This run uses the ASAP7 PDK with modified .lib files. The gates' delay, capacitance and power values were changed, so the results differ from those of the original ASAP7. The other PDK files (.lef, .gds, wire RC) are unchanged.

[config.mk]
export PLATFORM = asap7
export DESIGN_NAME = oam_sprite_evaluator_flat
export DESIGN_NICKNAME = d
export VERILOG_FILES = /design/src/rtl/oam_sprite_evaluator_pkg.sv /design/src/rtl/oam_sprite_evaluator_if.sv /design/src/rtl/oam_sprite_evaluator_y_match.sv /design/src/rtl/oam_sprite_evaluator.sv /design/src/flat_wrapper.sv
export SDC_FILE = /design/constraint.sdc
export NUM_CORES = 1
export LEC_CHECK = 0
export ABC_AREA = 0
export BC_NLDM_LIB_FILES = /design/modified/asap7sc7p5t_AO_RVT_FF_nldm_211120.lib /design/modified/asap7sc7p5t_INVBUF_RVT_FF_nldm_220122.lib /design/modified/asap7sc7p5t_OA_RVT_FF_nldm_211120.lib /design/modified/asap7sc7p5t_SIMPLE_RVT_FF_nldm_211120.lib /design/modified/asap7sc7p5t_SEQ_RVT_FF_nldm_220123.lib
export BUFFER_PORTS_ARGS = -buffer_cell BUFx3_ASAP7_75t_R
export CORE_MARGIN = 2
export CORE_UTILIZATION = 30
export CORNER = BC
export DETAILED_ROUTE_END_ITERATION = 6
export GPL_TIMING_DRIVEN = 0
export SLEW_MARGIN = 20
export SYNTH_ARGS = -nofsm -noshare
export SYNTH_HDL_FRONTEND = slang
export SYNTH_HIERARCHICAL = 1
export SYNTH_MINIMUM_KEEP_SIZE = 0
export SYNTH_SLANG_ARGS = --single-unit
[constraint.sdc]
# times in ps, capacitances in fF
create_clock -name clk -period 317 [get_ports clk]
set_input_delay 15.85 -clock clk [delete_from_list [all_inputs] [get_ports clk]]
set_output_delay 15.85 -clock clk [all_outputs]
set_load 0.5 [all_outputs]
[src/rtl/oam_sprite_evaluator_pkg.sv]
// Shared OAM entry layout, screen constants and evaluator state encoding.
package madnes_sprite_pkg;

    localparam int OAM_ENTRIES   = 64;
    localparam int VISIBLE_LINES = 240;

    localparam int Y_MSB    = 31;
    localparam int Y_LSB    = 24;
    localparam int TILE_MSB = 23;
    localparam int TILE_LSB = 16;
    localparam int ATTR_MSB = 15;
    localparam int ATTR_LSB = 8;
    localparam int X_MSB    = 7;
    localparam int X_LSB    = 0;

    typedef struct packed {
        logic [7:0] y;
        logic [7:0] tile;
        logic [7:0] attr;
        logic [7:0] x;
    } oam_entry_t;

    typedef enum logic [1:0] {
        S_IDLE   = 2'd0,
        S_SCAN   = 2'd1,
        S_FINISH = 2'd2
    } eval_state_t;

endpackage

[src/rtl/oam_sprite_evaluator_if.sv]
// Control, OAM read port and secondary-list read port of the sprite evaluator.
interface oam_sprite_evaluator_if;
    import madnes_sprite_pkg::*;

    // start is a one-cycle strobe honoured only while idle; done pulses for one
    // cycle when the list is valid, and busy is high for every scan cycle between.
    logic        start;
    logic [7:0]  next_line;
    logic [5:0]  oam_read_addr;
    logic [31:0] oam_read_data;
    logic        busy;
    logic        done;
    logic [3:0]  sprite_count;
    logic        overflow;
    logic [2:0]  sec_addr;
    logic [31:0] sec_data;
    logic [3:0]  sec_row;
    logic [5:0]  sec_index;
    eval_state_t state;

    modport slave (
        input  start, next_line, oam_read_data, sec_addr,
        output oam_read_addr, busy, done, sprite_count, overflow,
        output sec_data, sec_row, sec_index, state
    );

    modport master (
        output start, next_line, oam_read_data, sec_addr,
        input  oam_read_addr, busy, done, sprite_count, overflow,
        input  sec_data, sec_row, sec_index, state
    );

endinterface

[src/rtl/oam_sprite_evaluator_y_match.sv]
// Combinational Y-range test: does a sprite at Y cover the given scanline, and at which row.
module oam_y_match #(
    parameter int SPRITE_HEIGHT = 8
) (
    input  logic [7:0] line_i,
    input  logic [7:0] y_i,
    output logic       match_o,
    output logic [3:0] row_o
);

    logic [8:0] diff;

    // 9-bit subtract: a borrow into bit 8 means the sprite starts below the line.
    assign diff    = {1'b0, line_i} - {1'b0, y_i};
    assign match_o = !diff[8] && (diff < 9'(SPRITE_HEIGHT));
    assign row_o   = match_o ? diff[3:0] : 4'd0;

endmodule

[src/rtl/oam_sprite_evaluator.sv]
// Per-scanline OAM scan that collects up to MAX_SPRITES intersecting entries into a secondary list.
module oam_sprite_evaluator
    import madnes_sprite_pkg::*;
#(
    parameter int MAX_SPRITES   = 8,
    parameter int SPRITE_HEIGHT = 8
) (
    input  logic                  clk,
    input  logic                  reset,
    oam_sprite_evaluator_if.slave bus
);

    localparam int SW = $clog2(MAX_SPRITES);

    eval_state_t state_q, state_d;
    logic [7:0]  line_q, line_d;
    logic [5:0]  k_q, k_d;
    logic [3:0]  count_q, count_d;
    logic        ovf_q, ovf_d;
    logic        wr_en;

    oam_entry_t  entry_q [MAX_SPRITES];
    logic [3:0]  row_q   [MAX_SPRITES];
    logic [5:0]  idx_q   [MAX_SPRITES];

    oam_entry_t  rd;
    logic        hit;
    logic [3:0]  hit_row;
    logic [SW-1:0] slot;

    assign rd   = oam_entry_t'(bus.oam_read_data);
    assign slot = count_q[SW-1:0];

    oam_y_match #(
        .SPRITE_HEIGHT(SPRITE_HEIGHT)
    ) u_y_match (
        .line_i  (line_q),
        .y_i     (rd.y),
        .match_o (hit),
        .row_o   (hit_row)
    );

    always_comb begin
        state_d = state_q;
        line_d  = line_q;
        k_d     = k_q;
        count_d = count_q;
        ovf_d   = ovf_q;
        wr_en   = 1'b0;
        case (state_q)
            S_IDLE: begin
                if (bus.start) begin
                    line_d  = bus.next_line;
                    count_d = 4'd0;
                    ovf_d   = 1'b0;
                    k_d     = 6'd0;
                    state_d = S_SCAN;
                end
            end
            S_SCAN: begin
                k_d = k_q + 6'd1;
                if (k_q == 6'(OAM_ENTRIES - 1)) begin
                    state_d = S_FINISH;
                end
                // A match with the list already full ends the scan early.
                if (hit) begin
                    if (count_q == 4'(MAX_SPRITES)) begin
                        ovf_d   = 1'b1;
                        state_d = S_FINISH;
                    end else begin
                        wr_en   = 1'b1;
                        count_d = count_q + 4'd1;
                    end
                end
            end
            S_FINISH: begin
                state_d = S_IDLE;
            end
            default: begin
                state_d = S_IDLE;
            end
        endcase
    end

    always_ff @(posedge clk) begin
        if (reset) begin
            state_q <= S_IDLE;
            line_q  <= '0;
            k_q     <= '0;
            count_q <= '0;
            ovf_q   <= 1'b0;
            for (int i = 0; i < MAX_SPRITES; i++) begin
                entry_q[i] <= '0;
                row_q[i]   <= '0;
                idx_q[i]   <= '0;
            end
        end else begin
            state_q <= state_d;
            line_q  <= line_d;
            k_q     <= k_d;
            count_q <= count_d;
            ovf_q   <= ovf_d;
            if (wr_en) begin
                entry_q[slot] <= rd;
                row_q[slot]   <= hit_row;
                idx_q[slot]   <= k_q;
            end
        end
    end

    assign bus.oam_read_addr = k_q;
    assign bus.busy          = (state_q == S_SCAN);
    assign bus.done          = (state_q == S_FINISH);
    assign bus.sprite_count  = count_q;
    assign bus.overflow      = ovf_q;
    assign bus.state         = state_q;

    // Slots at or beyond sprite_count hold whatever the last line left there.
    assign bus.sec_data  = entry_q[bus.sec_addr[SW-1:0]];
    assign bus.sec_row   = row_q[bus.sec_addr[SW-1:0]];
    assign bus.sec_index = idx_q[bus.sec_addr[SW-1:0]];

endmodule
[src/flat_wrapper.sv]
// flat-port wrapper written by rule: the top's interface ports become plain ports
module oam_sprite_evaluator_flat import madnes_sprite_pkg::*;
#(
    parameter int MAX_SPRITES   = 8,
    parameter int SPRITE_HEIGHT = 8
)
  (clk, reset, bus_start, bus_next_line, bus_oam_read_data, bus_sec_addr, bus_oam_read_addr, bus_busy, bus_done, bus_sprite_count, bus_overflow, bus_sec_data, bus_sec_row, bus_sec_index, bus_state);
  oam_sprite_evaluator_if bus_i ();
  input  logic clk;
  input  logic reset;
  input wire logic [$bits(bus_i.start)-1:0] bus_start;
  input wire logic [$bits(bus_i.next_line)-1:0] bus_next_line;
  input wire logic [$bits(bus_i.oam_read_data)-1:0] bus_oam_read_data;
  input wire logic [$bits(bus_i.sec_addr)-1:0] bus_sec_addr;
  output wire logic [$bits(bus_i.oam_read_addr)-1:0] bus_oam_read_addr;
  output wire logic [$bits(bus_i.busy)-1:0] bus_busy;
  output wire logic [$bits(bus_i.done)-1:0] bus_done;
  output wire logic [$bits(bus_i.sprite_count)-1:0] bus_sprite_count;
  output wire logic [$bits(bus_i.overflow)-1:0] bus_overflow;
  output wire logic [$bits(bus_i.sec_data)-1:0] bus_sec_data;
  output wire logic [$bits(bus_i.sec_row)-1:0] bus_sec_row;
  output wire logic [$bits(bus_i.sec_index)-1:0] bus_sec_index;
  output wire logic [$bits(bus_i.state)-1:0] bus_state;
  assign bus_i.start = bus_start;
  assign bus_i.next_line = bus_next_line;
  assign bus_i.oam_read_data = bus_oam_read_data;
  assign bus_i.sec_addr = bus_sec_addr;
  assign bus_oam_read_addr = bus_i.oam_read_addr;
  assign bus_busy = bus_i.busy;
  assign bus_done = bus_i.done;
  assign bus_sprite_count = bus_i.sprite_count;
  assign bus_overflow = bus_i.overflow;
  assign bus_sec_data = bus_i.sec_data;
  assign bus_sec_row = bus_i.sec_row;
  assign bus_sec_index = bus_i.sec_index;
  assign bus_state = bus_i.state;
  oam_sprite_evaluator #(.MAX_SPRITES(MAX_SPRITES), .SPRITE_HEIGHT(SPRITE_HEIGHT)) u_core (.clk(clk), .reset(reset), .bus(bus_i));
endmodule
[asap7_excerpts/config.mk]
# Some lines of asap7/config.mk
# The design's config.mk overrides what is set with ?=.
export DONT_USE_CELLS          = *x1p*_ASAP7* *xp*_ASAP7*
export DONT_USE_CELLS          += SDF* ICG*
export IO_PLACER_H             ?= M4
export IO_PLACER_V             ?= M5
export PLACE_DENSITY ?= 0.60
export MIN_ROUTING_LAYER       ?= M2
export MIN_CLK_ROUTING_LAYER   ?= M4
export MAX_ROUTING_LAYER       ?= M7
[asap7_excerpts/tech.lef]
# Some lines of asap7/lef/asap7_tech_1x_201209.lef
LAYER M1
  TYPE ROUTING ;
  DIRECTION VERTICAL ;
  PITCH 0.036 ;
  WIDTH 0.018 ;
END M1
LAYER M2
  TYPE ROUTING ;
  DIRECTION HORIZONTAL ;
  WIDTH 0.018 ;
  PITCH 0.045 0.036 ;
END M2
LAYER M3
  TYPE ROUTING ;
  DIRECTION VERTICAL ;
  PITCH 0.036 ;
  WIDTH 0.018 ;
END M3
LAYER M4
  TYPE ROUTING ;
  DIRECTION HORIZONTAL ;
  PITCH 0.048 ;
  WIDTH 0.024 ;
END M4
LAYER M5
  TYPE ROUTING ;
  DIRECTION VERTICAL ;
  PITCH 0.048 ;
  WIDTH 0.024 ;
END M5
LAYER M6
  TYPE ROUTING ;
  DIRECTION HORIZONTAL ;
  PITCH 0.064 ;
  WIDTH 0.032 ;
END M6
LAYER M7
  TYPE ROUTING ;
  DIRECTION VERTICAL ;
  PITCH 0.064 ;
  WIDTH 0.032 ;
  TYPE ROUTING ;
  DIRECTION VERTICAL ;
END M7
# Some lines of asap7/lef/asap7sc7p5t_28_R_1x_220121a.lef
SITE asap7sc7p5t
  CLASS CORE ;
  SIZE 0.054 BY 0.270 ;
END asap7sc7p5t
[asap7_excerpts/setRC.tcl]
# Some lines of asap7/setRC.tcl
# Resistance in kohm and capacitance in fF, per um of wire. Final timing uses extracted values instead.
set_layer_rc -layer M2 -resistance 4.62311E-02 -capacitance 1.84542E-01
set_layer_rc -layer M3 -resistance 3.63251E-02 -capacitance 1.53955E-01
set_layer_rc -layer M4 -resistance 2.03083E-02 -capacitance 1.89434E-01
set_layer_rc -layer M5 -resistance 1.93005E-02 -capacitance 1.71593E-01
set_layer_rc -layer M6 -resistance 1.18619E-02 -capacitance 1.76146E-01
set_layer_rc -layer M7 -resistance 1.25311E-02 -capacitance 1.47030E-01
set_wire_rc -signal -resistance 3.23151E-02 -capacitance 1.73323E-01
set_wire_rc -clock -resistance 5.13971E-02 -capacitance 1.44549E-01
[asap7_excerpts/modified/cells.lib]
/* Modified .lib (not the original ASAP7 values) */
/* An excerpt, not the whole library; the values are the modified ones that the flow read. Cells:
   for some kinds of gate, the type with the most instances after synthesis of run 1. Some cells of
   the worst setup path after layout of run 1 are included. Delay tables are given for some arcs of
   that path, cut to the rows and columns near its slews and loads. Of an arc's conditions, only
   those that set its delay on the path are kept. Further tables are examples, with their first few
   index points only. Units and nominal conditions, the same in each file, are given once. Other
   cells, attributes and tables are omitted. */
/* /design/modified/asap7sc7p5t_AO_RVT_FF_nldm_211120.lib (modified) */
library (asap7sc7p5t_AO_RVT_FF_nldm_211120) {
  delay_model : table_lookup;
  capacitive_load_unit (1,ff);
  leakage_power_unit : "1pW";
  time_unit : "1ps";
  voltage_unit : "1V";
  nom_voltage : 0.77;
  lu_table_template (delay_template_7x7_x1) {
    variable_1 : input_net_transition;
    variable_2 : total_output_net_capacitance;
  }
  power_lut_template (power_template_7x7_x1) {
    variable_1 : input_transition_time;
    variable_2 : total_output_net_capacitance;
  }
  cell (AO21x1_ASAP7_75t_R) {
    area : 0.08748;
    leakage_power () {
      value : 141.886;
    }
    pin (Y) {
      direction : output;
      function : "(A1 * A2) + (B)";
      max_capacitance : 46.08;
      timing () {
        related_pin : "B";
        timing_sense : positive_unate;
        timing_type : combinational;
        when : "(!A1 * A2)";
        cell_rise (delay_template_7x7_x1) {
          index_1 ("5, 10");
          index_2 ("0.72, 1.44, 2.88");
          values ( \
            "6.2058, 7.48662, 9.83736", \
            "7.09908, 8.36304, 10.7212" \
          );
        }
      }
      internal_power () {
        related_pin : "B";
        when : "(!A1 * !A2)";
        rise_power (power_template_7x7_x1) {
          index_1 ("5, 10, 20");
          index_2 ("0.72, 1.44, 2.88");
          values ( \
            "0.155704, 0.163029, 0.169381", \
            "0.148228, 0.154255, 0.16083", \
            "0.14385, 0.149314, 0.156257" \
          );
        }
      }
    }
    pin (A1) {
      direction : input;
      capacitance : 0.911412;
    }
    pin (A2) {
      direction : input;
      capacitance : 0.932234;
    }
    pin (B) {
      direction : input;
      capacitance : 0.932661;
    }
  }
}
/* /design/modified/asap7sc7p5t_INVBUF_RVT_FF_nldm_220122.lib (modified) */
library (asap7sc7p5t_INVBUF_RVT_FF_nldm_211120) {
  lu_table_template (delay_template_7x7_x1) {
    variable_1 : input_net_transition;
    variable_2 : total_output_net_capacitance;
  }
  cell (BUFx2_ASAP7_75t_R) {
    area : 0.0729;
    leakage_power () {
      value : 113.072;
    }
    pin (Y) {
      direction : output;
      function : "A";
      max_capacitance : 92.16;
    }
    pin (A) {
      direction : input;
      capacitance : 0.715532;
    }
  }
  cell (BUFx3_ASAP7_75t_R) {
    area : 0.08748;
    pin (Y) {
      direction : output;
      function : "A";
      max_capacitance : 92.16;
      timing () {
        related_pin : "A";
        timing_sense : positive_unate;
        timing_type : combinational;
        cell_fall (delay_template_7x7_x1) {
          index_1 ("10, 20, 40, 80, 160");
          index_2 ("5.76, 11.52, 23.04");
          values ( \
            "12.3151, 15.5788, 21.7599", \
            "14.4133, 17.6857, 23.8619", \
            "17.6994, 21.0363, 27.2418", \
            "22.3006, 25.7157, 31.9689", \
            "28.6598, 32.2623, 38.5536" \
          );
        }
      }
    }
    pin (A) {
      direction : input;
      capacitance : 0.859956;
    }
  }
  cell (INVx1_ASAP7_75t_R) {
    area : 0.04374;
    leakage_power () {
      value : 53.4906;
    }
    pin (Y) {
      direction : output;
      function : "!A";
      max_capacitance : 46.08;
      timing () {
        related_pin : "A";
        timing_sense : negative_unate;
        timing_type : combinational;
        cell_rise (delay_template_7x7_x1) {
          index_1 ("10, 20");
          index_2 ("0.72, 1.44, 2.88, 5.76");
          values ( \
            "3.76945, 5.00027, 7.17527, 11.507", \
            "4.95121, 6.58612, 9.16235, 13.4964" \
          );
        }
      }
    }
    pin (A) {
      direction : input;
      capacitance : 0.758925;
    }
  }
}
/* /design/modified/asap7sc7p5t_OA_RVT_FF_nldm_211120.lib (modified) */
library (asap7sc7p5t_OA_RVT_FF_nldm_211120) {
  lu_table_template (delay_template_7x7_x1) {
    variable_1 : input_net_transition;
    variable_2 : total_output_net_capacitance;
  }
  power_lut_template (power_template_7x7_x1) {
    variable_1 : input_transition_time;
    variable_2 : total_output_net_capacitance;
  }
  cell (OA211x2_ASAP7_75t_R) {
    area : 0.11664;
    leakage_power () {
      value : 163.706;
    }
    pin (Y) {
      direction : output;
      function : "(A1 * B * C) + (A2 * B * C)";
      max_capacitance : 92.16;
      internal_power () {
        related_pin : "C";
        when : "(!A1 * A2 * B)";
        rise_power (power_template_7x7_x1) {
          index_1 ("5, 10, 20");
          index_2 ("1.44, 2.88");
          values ( \
            "0.181403, 0.186145", \
            "0.179721, 0.184303", \
            "0.177633, 0.181504" \
          );
        }
      }
    }
    pin (A1) {
      direction : input;
      capacitance : 0.622341;
    }
    pin (A2) {
      direction : input;
      capacitance : 0.655982;
    }
    pin (B) {
      direction : input;
      capacitance : 0.50257;
    }
    pin (C) {
      direction : input;
      capacitance : 0.51435;
    }
  }
  cell (OA21x2_ASAP7_75t_R) {
    area : 0.10206;
    pin (Y) {
      direction : output;
      function : "(A1 * B) + (A2 * B)";
      max_capacitance : 92.16;
      timing () {
        related_pin : "B";
        timing_sense : positive_unate;
        timing_type : combinational;
        when : "(A1 * !A2)";
        cell_rise (delay_template_7x7_x1) {
          index_1 ("5, 10, 20, 40");
          index_2 ("1.44, 2.88, 5.76");
          values ( \
            "8.75912, 10.1366, 12.5011", \
            "9.2549, 10.6315, 12.9962", \
            "10.2231, 11.5977, 13.9643", \
            "11.725, 13.1356, 15.5374" \
          );
        }
      }
    }
    pin (A1) {
      direction : input;
      capacitance : 0.711111;
    }
    pin (A2) {
      direction : input;
      capacitance : 0.745763;
    }
    pin (B) {
      direction : input;
      capacitance : 0.731769;
    }
  }
}
/* /design/modified/asap7sc7p5t_SIMPLE_RVT_FF_nldm_211120.lib (modified) */
library (asap7sc7p5t_SIMPLE_RVT_FF_nldm_250407) {
  lu_table_template (delay_template_7x7) {
    variable_1 : input_net_transition;
    variable_2 : total_output_net_capacitance;
  }
  cell (AND2x2_ASAP7_75t_R) {
    area : 0.08748;
    pin (Y) {
      direction : output;
      function : "(A * B)";
      max_capacitance : 92.16;
      timing () {
        related_pin : "A";
        timing_sense : positive_unate;
        timing_type : combinational;
        cell_fall (delay_template_7x7) {
          index_1 ("5, 10");
          index_2 ("1.44, 2.88");
          values ( \
            "11.6832, 13.4656", \
            "13.0269, 14.8094" \
          );
        }
      }
    }
    pin (A) {
      direction : input;
      capacitance : 0.786083;
    }
    pin (B) {
      direction : input;
      capacitance : 0.802045;
    }
  }
  cell (AND3x1_ASAP7_75t_R) {
    area : 0.08748;
    cell_leakage_power : 99.9476;
    leakage_power () {
      value : 99.9476;
    }
    pin (Y) {
      direction : output;
      function : "(A * B * C)";
      max_capacitance : 46.08;
    }
    pin (A) {
      direction : input;
      capacitance : 0.908118;
    }
    pin (B) {
      direction : input;
      capacitance : 0.851301;
    }
    pin (C) {
      direction : input;
      capacitance : 0.89713;
    }
  }
  cell (MAJx2_ASAP7_75t_R) {
    area : 0.13122;
    cell_leakage_power : 181.365;
    leakage_power () {
      value : 181.365;
    }
    pin (Y) {
      direction : output;
      function : "(A * B) + (A * C) + (B * C)";
      max_capacitance : 92.16;
      timing () {
        related_pin : "C";
        timing_sense : positive_unate;
        timing_type : combinational;
        when : "(!A * B)";
        cell_fall (delay_template_7x7) {
          index_1 ("10, 20, 40");
          index_2 ("1.44, 2.88, 5.76");
          values ( \
            "16.4578, 18.4666, 21.7861", \
            "18.3873, 20.3919, 23.7132", \
            "21.4999, 23.5579, 26.939" \
          );
        }
      }
    }
    pin (A) {
      direction : input;
      capacitance : 0.904322;
    }
    pin (B) {
      direction : input;
      capacitance : 1.71346;
    }
    pin (C) {
      direction : input;
      capacitance : 1.47557;
    }
  }
  cell (NAND2x1_ASAP7_75t_R) {
    area : 0.08748;
    cell_leakage_power : 71.5623;
    leakage_power () {
      value : 71.5623;
    }
    pin (Y) {
      direction : output;
      function : "(!A) + (!B)";
      max_capacitance : 46.08;
      timing () {
        related_pin : "A";
        timing_sense : negative_unate;
        timing_type : combinational;
        cell_rise (delay_template_7x7) {
          index_1 ("5, 10, 20");
          index_2 ("0.72, 1.44");
          values ( \
            "4.26522, 5.36646", \
            "5.16669, 6.27451", \
            "6.76187, 8.08" \
          );
        }
      }
    }
    pin (A) {
      direction : input;
      capacitance : 1.14372;
    }
    pin (B) {
      direction : input;
      capacitance : 1.14538;
    }
  }
  cell (NOR2x1_ASAP7_75t_R) {
    area : 0.08748;
    cell_leakage_power : 56.8824;
    leakage_power () {
      value : 56.8824;
    }
    pin (Y) {
      direction : output;
      function : "(!A * !B)";
      max_capacitance : 46.08;
      timing () {
        related_pin : "A";
        timing_sense : negative_unate;
        timing_type : combinational;
        cell_rise (delay_template_7x7) {
          index_1 ("5, 10");
          index_2 ("0.72, 1.44, 2.88");
          values ( \
            "3.70679, 4.73882, 6.75734", \
            "4.37261, 5.43758, 7.4662" \
          );
        }
      }
    }
    pin (A) {
      direction : input;
      capacitance : 1.48164;
    }
    pin (B) {
      direction : input;
      capacitance : 1.5017;
    }
  }
  cell (OR3x1_ASAP7_75t_R) {
    area : 0.08748;
    cell_leakage_power : 82.2716;
    leakage_power () {
      value : 82.2716;
    }
    pin (Y) {
      direction : output;
      function : "(A) + (B) + (C)";
      max_capacitance : 46.08;
    }
    pin (A) {
      direction : input;
      capacitance : 0.954395;
    }
    pin (B) {
      direction : input;
      capacitance : 0.895253;
    }
    pin (C) {
      direction : input;
      capacitance : 0.943551;
    }
  }
  cell (OR5x1_ASAP7_75t_R) {
    area : 0.11664;
    pin (Y) {
      direction : output;
      function : "(A) + (B) + (C) + (D) + (E)";
      max_capacitance : 46.08;
      timing () {
        related_pin : "D";
        timing_sense : positive_unate;
        timing_type : combinational;
        cell_fall (delay_template_7x7) {
          index_1 ("5, 10, 20, 40");
          index_2 ("5.76, 11.52, 23.04");
          values ( \
            "37.3162, 48.8068, 70.0892", \
            "38.0428, 49.5227, 70.8135", \
            "39.3313, 50.817, 72.1117", \
            "41.5582, 53.059, 74.3637" \
          );
        }
      }
    }
    pin (A) {
      direction : input;
      capacitance : 0.828316;
    }
    pin (B) {
      direction : input;
      capacitance : 0.762818;
    }
    pin (C) {
      direction : input;
      capacitance : 0.759892;
    }
    pin (D) {
      direction : input;
      capacitance : 0.760485;
    }
    pin (E) {
      direction : input;
      capacitance : 0.820008;
    }
  }
  cell (TIELOx1_ASAP7_75t_R) {
    area : 0.04374;
    cell_leakage_power : 2.42719;
    leakage_power () {
      value : 2.42719;
    }
    pin (L) {
      direction : output;
      function : "0";
    }
  }
  cell (XNOR2x2_ASAP7_75t_R) {
    area : 0.16038;
    cell_leakage_power : 225.373;
    leakage_power () {
      value : 225.373;
    }
    pin (Y) {
      direction : output;
      function : "(A * B) + (!A * !B)";
      max_capacitance : 92.16;
      timing () {
        related_pin : "A";
        timing_sense : non_unate;
        timing_type : combinational;
        cell_rise (delay_template_7x7) {
          index_1 ("5, 10, 20");
          index_2 ("1.44, 2.88, 5.76");
          values ( \
            "10.7824, 11.9614, 14.0782", \
            "11.3832, 12.565, 14.6797", \
            "12.4347, 13.6151, 15.7352" \
          );
        }
      }
    }
    pin (A) {
      direction : input;
      capacitance : 1.29869;
    }
    pin (B) {
      direction : input;
      capacitance : 1.21721;
    }
  }
}
/* /design/modified/asap7sc7p5t_SEQ_RVT_FF_nldm_220123.lib (modified) */
library (asap7sc7p5t_SEQ_RVT_FF_nldm_220123) {
  lu_table_template (delay_template_7x7) {
    variable_1 : input_net_transition;
    variable_2 : total_output_net_capacitance;
  }
  power_lut_template (passive_power_template_7x1) {
    variable_1 : input_transition_time;
  }
  cell (DFFHQNx1_ASAP7_75t_R) {
    area : 0.2916;
    leakage_power () {
      value : 171.796;
    }
    pin (QN) {
      direction : output;
      function : "IQN";
      max_capacitance : 46.08;
      timing () {
        related_pin : "CLK";
        timing_sense : non_unate;
        timing_type : rising_edge;
        cell_fall (delay_template_7x7) {
          index_1 ("10, 20");
          index_2 ("0.72, 1.44, 2.88, 5.76");
          values ( \
            "25.9844, 28.7342, 33.1831, 40.0046", \
            "28.075, 30.8255, 35.2698, 42.0934" \
          );
        }
      }
    }
    pin (CLK) {
      direction : input;
      capacitance : 0.52723;
      internal_power () {
        when : "(!D * !QN)";
        fall_power (passive_power_template_7x1) {
          index_1 ("5, 10, 20");
          values ( \
            "0.788333, 0.78197, 0.776306" \
          );
        }
      }
    }
    pin (D) {
      direction : input;
      capacitance : 0.627563;
    }
    ff (IQN,IQNN) {
      clocked_on : "CLK";
      next_state : "!D";
    }
  }
}
(results with the modified .lib)
* Cells and area after synthesis of run 1, for the excerpt's cell types
Instances and area:
- DFFHQNx1 | count 357, area 104.101 um^2
- AO21x1 | count 280, area 24.494 um^2
- BUFx2 | count 213, area 15.528 um^2
- OA211x2 | count 210, area 24.494 um^2
- INVx1 | count 199, area 8.704 um^2
- NAND2x1 | count 184, area 16.096 um^2
- OA21x2 | count 174, area 17.758 um^2
- NOR2x1 | count 168, area 14.697 um^2
- AND3x1 | count 162, area 14.172 um^2
- OR3x1 | count 51, area 4.461 um^2
- BUFx3 | count 34, area 2.974 um^2
- AND2x2 | count 8, area 0.700 um^2
- OR5x1 | count 6, area 0.700 um^2
- XNOR2x2 | count 5, area 0.802 um^2
- MAJx2 | count 3, area 0.394 um^2
- TIELOx1 | count 1, area 0.044 um^2
- other types (29) | count 190, area 24.334 um^2
- total | count 2245, area 274.454 um^2

* Cell delays on the worst setup path of the routed design of run 1
Extracted parasitics: loads include the wires, and delays are computed at the effective capacitance, not at the whole load.
Launch: path kind reg-to-reg, launch clock arrival 48.8 ps
Arcs:
- DFFHQNx1 | timing arc CLK to QN, edges rise to fall, input wire delay 0.0 ps, slew at the input 12.9 ps, output load 1.94 fF, arc delay 30.8 ps, output arrival 79.6 ps
- INVx1 | timing arc A to Y, edges fall to rise, input wire delay 0.1 ps, slew at the input 15.8 ps, output load 2.06 fF, arc delay 6.9 ps, output arrival 86.7 ps
- INVx1 | timing arc A to Y, edges rise to fall, input wire delay 0.1 ps, slew at the input 9.3 ps, output load 1.47 fF, arc delay 4.4 ps, output arrival 91.1 ps
- AND2x2 | timing arc A to Y, edges fall to fall, input wire delay 0.1 ps, slew at the input 5.6 ps, output load 2.51 fF, arc delay 13.0 ps, output arrival 104.2 ps
- FAx1 | timing arc CI to CON, edges fall to rise, input wire delay 0.3 ps, slew at the input 8.1 ps, output load 3.80 fF, arc delay 24.1 ps, output arrival 128.6 ps
- INVx1 | timing arc A to Y, edges rise to fall, input wire delay 0.2 ps, slew at the input 45.7 ps, output load 1.55 fF, arc delay 7.9 ps, output arrival 136.7 ps
- MAJx2 | timing arc C to Y, edges fall to fall, input wire delay 0.1 ps, slew at the input 10.2 ps, output load 3.12 fF, arc delay 18.5 ps, output arrival 155.4 ps
- AOI211x1 | timing arc A2 to Y, edges fall to rise, input wire delay 0.5 ps, slew at the input 10.9 ps, output load 1.05 fF, arc delay 7.1 ps, output arrival 163.0 ps
- AO21x1 | timing arc B to Y, edges rise to rise, input wire delay 0.1 ps, slew at the input 9.9 ps, output load 1.21 fF, arc delay 7.9 ps, output arrival 171.0 ps
- AND5x1 | timing arc E to Y, edges rise to rise, input wire delay 0.2 ps, slew at the input 6.3 ps, output load 3.94 fF, arc delay 30.1 ps, output arrival 201.2 ps
- AND2x2 | timing arc B to Y, edges rise to rise, input wire delay 0.7 ps, slew at the input 24.7 ps, output load 3.53 fF, arc delay 17.9 ps, output arrival 219.8 ps
- INVx1 | timing arc A to Y, edges rise to fall, input wire delay 0.5 ps, slew at the input 12.2 ps, output load 4.93 fF, arc delay 9.4 ps, output arrival 229.8 ps
- OR5x1 | timing arc D to Y, edges fall to fall, input wire delay 0.1 ps, slew at the input 15.7 ps, output load 8.02 fF, arc delay 41.5 ps, output arrival 271.4 ps
- BUFx3 | timing arc A to Y, edges fall to fall, input wire delay 3.2 ps, slew at the input 41.7 ps, output load 12.37 fF, arc delay 20.8 ps, output arrival 295.5 ps
- BUFx3 | timing arc A to Y, edges fall to fall, input wire delay 1.7 ps, slew at the input 18.5 ps, output load 16.93 fF, arc delay 17.4 ps, output arrival 314.6 ps
- OAI22x1 | timing arc B2 to Y, edges fall to rise, input wire delay 5.7 ps, slew at the input 29.2 ps, output load 0.86 fF, arc delay 8.5 ps, output arrival 328.7 ps
- OA21x2 | timing arc B to Y, edges rise to rise, input wire delay 0.1 ps, slew at the input 11.9 ps, output load 0.83 fF, arc delay 8.8 ps, output arrival 337.7 ps
- BUFx2 | timing arc A to Y, edges rise to rise, input wire delay 0.1 ps, slew at the input 3.9 ps, output load 0.83 fF, arc delay 7.8 ps, output arrival 345.5 ps
At the end point: data arrival time 345.6 ps, required time 359.0 ps, path slack 13.4 ps

(results with the modified .lib)
==> results of run 1 <==
-- final timing paths --
check,from,endpoint,slack [ps],depth (start not counted)
worst min-delay path,bus_oam_read_data[24],u_core/entry_q[1][24]$_SDFFCE_PN0P_,2,4
worst min register to register,u_core/idx_q[0][0]$_SDFFCE_PN0P_,u_core/idx_q[0][0]$_SDFFCE_PN0P_,31,2
worst max-delay path,u_core/line_q[0]$_SDFFE_PP0P_,u_core/entry_q[5][10]$_SDFFCE_PN0P_,13,17
worst max register to register,u_core/line_q[0]$_SDFFE_PP0P_,u_core/entry_q[5][10]$_SDFFCE_PN0P_,13,17
-- logic make-up after synthesis --
group / synth area share, %
compound gates: 31.3
xor+xnor: 0.595
fa+ha+maj: 0.218
buf+inv: 10.3
flops: 37.9
other cells: 0.0159
simple gates: 19.6
-- worst max-delay path, cell delays in order, from the launching register on --
cell,delay [ps]
DFFHQNx1,31
INVx1,7
INVx1,4
AND2x2,13
FAx1,24
INVx1,8
MAJx2,19
AOI211x1,7
AO21x1,8
AND5x1,30
AND2x2,18
INVx1,9
OR5x1,42
BUFx3,21
BUFx3,17
OAI22x1,8
OA21x2,9
BUFx2,8
-- stage by stage --
stage,instances,util [%]
3_5_place_dp,2600,32.0
5_1_grt,2779,34.0
2_1_floorplan,2245,-
3_3_place_gp,2600,32.0
4_1_cts,2778,34.0
6_report,2779,34.0
-- state kept, by name, indices dropped and copies added (netlist names) --
register                  cells
u_core/line_q                 8
u_core/bus.oam_read_addr      6
u_core/bus.overflow           1
u_core/bus.sprite_count       4
u_core/idx_q                 48
u_core/entry_q              256
u_core/row_q                 32
u_core/bus.state              2
-- power groups by stage --
stage / combinational, mW / clock, mW / sequential [mW]
after floorplan: 0.334 / 0 / 1.91
after global placement: 0.442 / 0 / 1.91
after detailed placement: 0.444 / 0 / 1.91
after CTS: 0.478 / 1.15 / 1.86
after global routing: 0.498 / 1.19 / 1.85
final: 0.478 / 1.15 / 1.85
-- layout by cell type (no fill, tap or decap), drive strengths merged, types with 3 or more instances in the layout --
cell,n
AND2,9
AND3,165
AND4,5
AO21,280
AO22,3
AO221,3
AO32,10
AOI21,18
BUF,500
DFFHQN,357
INV,211
MAJ,3
NAND2,184
NAND3,4
NOR2,168
OA21,174
OA211,210
OA22,12
OAI21,52
OAI22,43
OR2,10
OR3,51
OR4,3
OR5,6
XNOR2,7
XOR2,3
-- metal layers --
metal  global-route usage, %  share of wire, %  vias up
M1                         -                 -     8143
M2                      19.1                39    12300
M3                      16.5                48     1597
M4                      2.25                11      144
M5                     0.988               2.0        8
M6                    0.0722              0.13        0
M7                         0                 0        -
-- cell type report --
cell class / instances / area (um^2) / area share (%)
Inverter: 205 / 9.10 / 2.96
Tap cell: 278 / 8.11 / 2.64
Multi-Input combinational cell: 1431 / 142 / 46.2
Sequential cell: 357 / 104 / 33.9
Clock inverter: 7 / 0.948 / 0.308
Buffer: 251 / 19.3 / 6.28
Timing Repair Buffer: 224 / 17.5 / 5.68
Tie cell: 1 / 0.0437 / 0.0142
Clock buffer: 25 / 6.42 / 2.09
-- timing repair --
action	in CTS	in global routing
endpoints found under the hold margin	261	1
setup buffers	0	0
hold buffers	146	1
==> impl_metrics.env, run 1 <==
export IMPL_run_status="completed"
export IMPL_yosysMostFrequentCell="DFFHQNx1"
export IMPL_arrival_ps=346
export IMPL_dieWidth_um=34.2
export IMPL_grt_usage_pct=8.04
export IMPL_cts_root_buf="BUFx8"
export IMPL_num_vias=22200
export IMPL_comb_power_share_pct=13.8
export IMPL_ys_seq_area_share_pct=37.9
export IMPL_wl_m4_um=931
export IMPL_cts_resized=0
export IMPL_nNetsFinal=2536
export IMPL_cts_num_sinks=357
export IMPL_dpl_cell_area_um2=289
export IMPL_p_leak_nw=287
export IMPL_detail_route_antenna_nets=0
export IMPL_syn_area_um2=274
export IMPL_vias_per_cell=7.98
export IMPL_synth_commonest_cells="DFFHQNx1 (357), AO21x1 (280), BUFx2 (213)"
export IMPL_fin_skew_ps=6.02
export IMPL_intPower_mw=2.50
export IMPL_yosysWarnings=34
export IMPL_worst_pin_slew_ps=58.5
export IMPL_grt_pass1_vias=19600
export IMPL_switching_share_pct=27.9
export IMPL_cts_buffers=18
export IMPL_max_slew_margin_pct=81.7
export IMPL_period_needed_ps=304
export IMPL_hold_ws_ps=2.32
export IMPL_clkPwrFrac_pct=33.0
export IMPL_hold_class="input port to register"
export IMPL_insertion_delay_ps=50
export IMPL_fp_coreArea_um2=905
export IMPL_die_y_um=34.2
export IMPL_maxSlewViolCount=0
export IMPL_totalPowerFinal_mw=3.47
export IMPL_firstDrtPassIters=6
export IMPL_std_cell_rows=111
export IMPL_postSynthAreaPerCell_um2=0.122
export IMPL_yosysTopAreaCellShare_pct=37.9
export IMPL_wire_per_inst_um=2.97
export IMPL_ys_ff_latch=357
export IMPL_fmax_mhz=3290
export IMPL_ys_types=45
export IMPL_synthArstFlopShare_pct=0
export IMPL_nFillCells=4244
export IMPL_synthCells=2245
export IMPL_p_sw_uw=970
export IMPL_pre_cts_slack_ps=24.4
export IMPL_area_delta_synth_final_pct=12.0
export IMPL_gp_congestion=0.572
export IMPL_cp_max_fo=10
export IMPL_io_pins=103
export IMPL_setup_ws_ps=13.4
export IMPL_synth_nets=2292
export IMPL_stdcell_area_um2=307
export IMPL_peakVddDrop_v=0.00466
export IMPL_fin_crit_sh_pct=95.8
export IMPL_grt_max_degree=30
export IMPL_maxCapViolCount=0
export IMPL_finalSetupViolCount=0
export IMPL_die_area_um2=1170
export IMPL_synthTopCellsByArea="DFFHQNx1 (38%), AO21x1 (8.9%), OA211x2 (8.9%)"
export IMPL_path_class="register to register"
export IMPL_num_antenna_cells=0
export IMPL_htreeDepth=1
export IMPL_clockBufferDepth=3
export IMPL_wl_m3_mm=3.95
export IMPL_finalWirelength_mm=8.27
export IMPL_initial_utilization_pct=30.3
export IMPL_start_kind="register"
export IMPL_hold_viol=0
export IMPL_grt_pass1_wl_mm=11.9
export IMPL_power_density_cell_area_nw_per_um2=11300
export IMPL_wl_m2_mm=3.21
export IMPL_yosys_most_used_dff="DFFHQNx1"
export IMPL_dp_final_hpwl_mm=6.02
export IMPL_drive_gt1_share_pct=37.9
export IMPL_finalSetupTns_ps=0
export IMPL_p_seq_share_pct=53.3
export IMPL_portBuffers=77
export IMPL_drt_drc_violations_left=0
export IMPL_drt_iter0_drc=478
export IMPL_grt_ovfl_total=0
export IMPL_cts_tree="done"
export IMPL_crit_path_end_kind="register"
export IMPL_rsz0062_at_grt="false"
export IMPL_clk_pin_slew_ps=13
export IMPL_synth_area_leader_cell="DFFHQNx1"
export IMPL_cp_required_ps=359
Note: power is estimated with default switching activity, not from simulation.
==> inputs of run 2 (changes only) <==
PLACE_DENSITY = 0.56   (was not set)
(results with the modified .lib)
==> impl_metrics.env, run 2 (same netlist as run 1, synthesis figures left out) <==
export IMPL_run_status="completed"
export IMPL_hold_class="input port to register"
export IMPL_layout_commonest_cell="BUFx2"
export IMPL_die_y_um=34.2
export IMPL_p_leak_nw=287
export IMPL_dieWidth_um=34.2
export IMPL_largest_register="u_core/entry_q"
export IMPL_utilization_pct=34.0
export IMPL_drive_gt1_share_pct=38.0
export IMPL_rr_worst_depth=17
export IMPL_largest_registers="u_core/entry_q (256), u_core/idx_q (48), u_core/row_q (32)"
export IMPL_clockBufferDepth=3
export IMPL_finalSetupViolCount=0
export IMPL_max_slew_margin_pct=82.8
export IMPL_cp_slowest_cell="OR5x1"
export IMPL_cp_max_fo=10
export IMPL_cts_num_sinks=357
export IMPL_dp_final_hpwl_mm=6.12
export IMPL_hold_ws_ps=2.50
export IMPL_cp_required_ps=359
export IMPL_gp_congestion=0.577
export IMPL_fp_coreArea_um2=905
export IMPL_most_common_layout_cells="BUFx2 (367), DFFHQNx1 (357), AO21x1 (280)"
export IMPL_post_place_cells=2600
export IMPL_firstDrtPassIters=6
export IMPL_clk_pin_slew_ps=14
export IMPL_power_density_cell_area_nw_per_um2=11300
export IMPL_grt_usage_pct=8.22
export IMPL_fin_skew_ps=6.75
export IMPL_initial_utilization_pct=30.3
export IMPL_grt_max_degree=29
export IMPL_std_cell_rows=111
export IMPL_worstHoldStart="bus_oam_read_data[18]"
export IMPL_vias_per_cell=7.91
export IMPL_holdPathStages=5
export IMPL_arrival_ps=344
export IMPL_critical_path_cell_chain="INVx1 -> INVx1 -> AND2x2 -> FAx1 -> INVx1 -> MAJx2 -> AOI211x1 -> AO21x1 -> AND5x1 -> AND2x2 -> INVx1 -> OR5x1 -> BUFx3 -> BUFx3 -> OAI22x1 -> OA21x2 -> BUFx2"
export IMPL_drt_iter0_drc=431
export IMPL_crit_path_end_kind="register"
export IMPL_fin_crit_sh_pct=95.5
export IMPL_detail_route_antenna_nets=0
export IMPL_portBuffers=77
export IMPL_insertion_delay_ps=50
export IMPL_rsz0062_at_grt="false"
export IMPL_pre_cts_slack_ps=22.6
export IMPL_maxCapViolCount=0
export IMPL_grt_pass1_vias=19600
export IMPL_setup_ws_ps=14.4
export IMPL_cts_buffers=18
export IMPL_cpPeakStageDelay_ps=41
export IMPL_r2r_start="u_core/line_q[0]$_SDFFE_PP0P_"
export IMPL_num_antenna_cells=0
export IMPL_hold_end="u_core/entry_q[0][18]$_SDFFCE_PN0P_"
export IMPL_finalWirelength_mm=8.41
export IMPL_nNetsFinal=2542
export IMPL_period_needed_ps=303
export IMPL_fmax_mhz=3300
export IMPL_final_cells=2785
export IMPL_start_kind="register"
export IMPL_die_area_um2=1170
export IMPL_grt_ovfl_total=0
export IMPL_cp_common_cell="INVx1"
export IMPL_wire_per_inst_um=3.02
export IMPL_peakVddDrop_v=0.00802
export IMPL_cts_tree="done"
export IMPL_htreeDepth=1
export IMPL_path_class="register to register"
export IMPL_cts_root_buf="BUFx8"
export IMPL_largest_register_ffs=256
export IMPL_worst_pin_slew_ps=54.9
export IMPL_area_delta_synth_final_pct=12.1
export IMPL_grt_pass1_wl_mm=12.1
export IMPL_r2r_end="u_core/entry_q[5][3]$_SDFFCE_PN0P_"
export IMPL_drt_drc_violations_left=0
export IMPL_num_vias=22000
export IMPL_reg2reg_slack_ps=14
export IMPL_finalSetupTns_ps=0
export IMPL_hold_viol=0
export IMPL_maxSlewViolCount=0
export IMPL_io_pins=103
[run 2: metrics by stage]
stage          power (mW)  cell area (um^2)
2_1_floorplan        2.24               274
3_3_place_gp         2.35               289
3_5_place_dp         2.35               289
4_1_cts              3.48               308
5_1_grt              3.54               308
6_report             3.47               308
[run 2: worst max-delay path, delay by kind of cell (launching register included)]
family | cells | cell delay [ps]
buffers and inverters | 7 | 74
adder cells (fa/ha/maj) | 2 | 42
flip-flops | 1 | 31
AND/OR/NAND/NOR | 4 | 102
AO/OA/AOI/OAI | 4 | 32
[run 2: where the power goes]
part	internal [mW]	switching [mW]	leakage, nW
Combinational	0.180	0.299	211
Clock	0.478	0.667	9.11
Sequential	1.85	0.00374	67.1
[run 2: area by class of cell]
cell class / count / area, um^2
Inverter: 205 / 9.10
Tie cell: 1 / 0.0437
Timing Repair Buffer: 230 / 17.9
Tap cell: 278 / 8.11
Buffer: 251 / 19.3
Clock inverter: 8 / 0.948
Multi-Input combinational cell: 1431 / 142
Clock buffer: 24 / 6.40
Sequential cell: 357 / 104
Fill cell: 4367 / 597
[run 2: how the worst max path moves through the flow]
stage                             startpoint                             endpoint  depth (start not counted)
2_1_floorplan  u_core/line_q[0]$_SDFFE_PP0P_     u_core/idx_q[5][4]$_SDFFCE_PN0P_                         16
3_3_place_gp   u_core/line_q[0]$_SDFFE_PP0P_   u_core/entry_q[5][9]$_SDFFCE_PN0P_                         16
3_5_place_dp   u_core/line_q[0]$_SDFFE_PP0P_   u_core/entry_q[5][7]$_SDFFCE_PN0P_                         16
4_1_cts        u_core/line_q[0]$_SDFFE_PP0P_  u_core/entry_q[5][22]$_SDFFCE_PN0P_                         17
5_1_grt        u_core/line_q[0]$_SDFFE_PP0P_   u_core/entry_q[5][3]$_SDFFCE_PN0P_                         17
6_report       u_core/line_q[0]$_SDFFE_PP0P_   u_core/entry_q[5][3]$_SDFFCE_PN0P_                         17
[run 2: timing repair]
action / CTS / global route
endpoints found under the hold margin: 278 / 3
setup buffers: 0 / 0
resized for setup: 0 / 0
hold buffers: 150 / 3
[run 2: routing by layer]
layer	GRT usage, %	vias to the layer above	wire, um
M7	0	-	0
M6	0	0	0
M5	0.885	0	132
M4	2.01	99	764
M3	16.9	1271	4040
M2	19.9	12500	3470
M1	-	8154	-
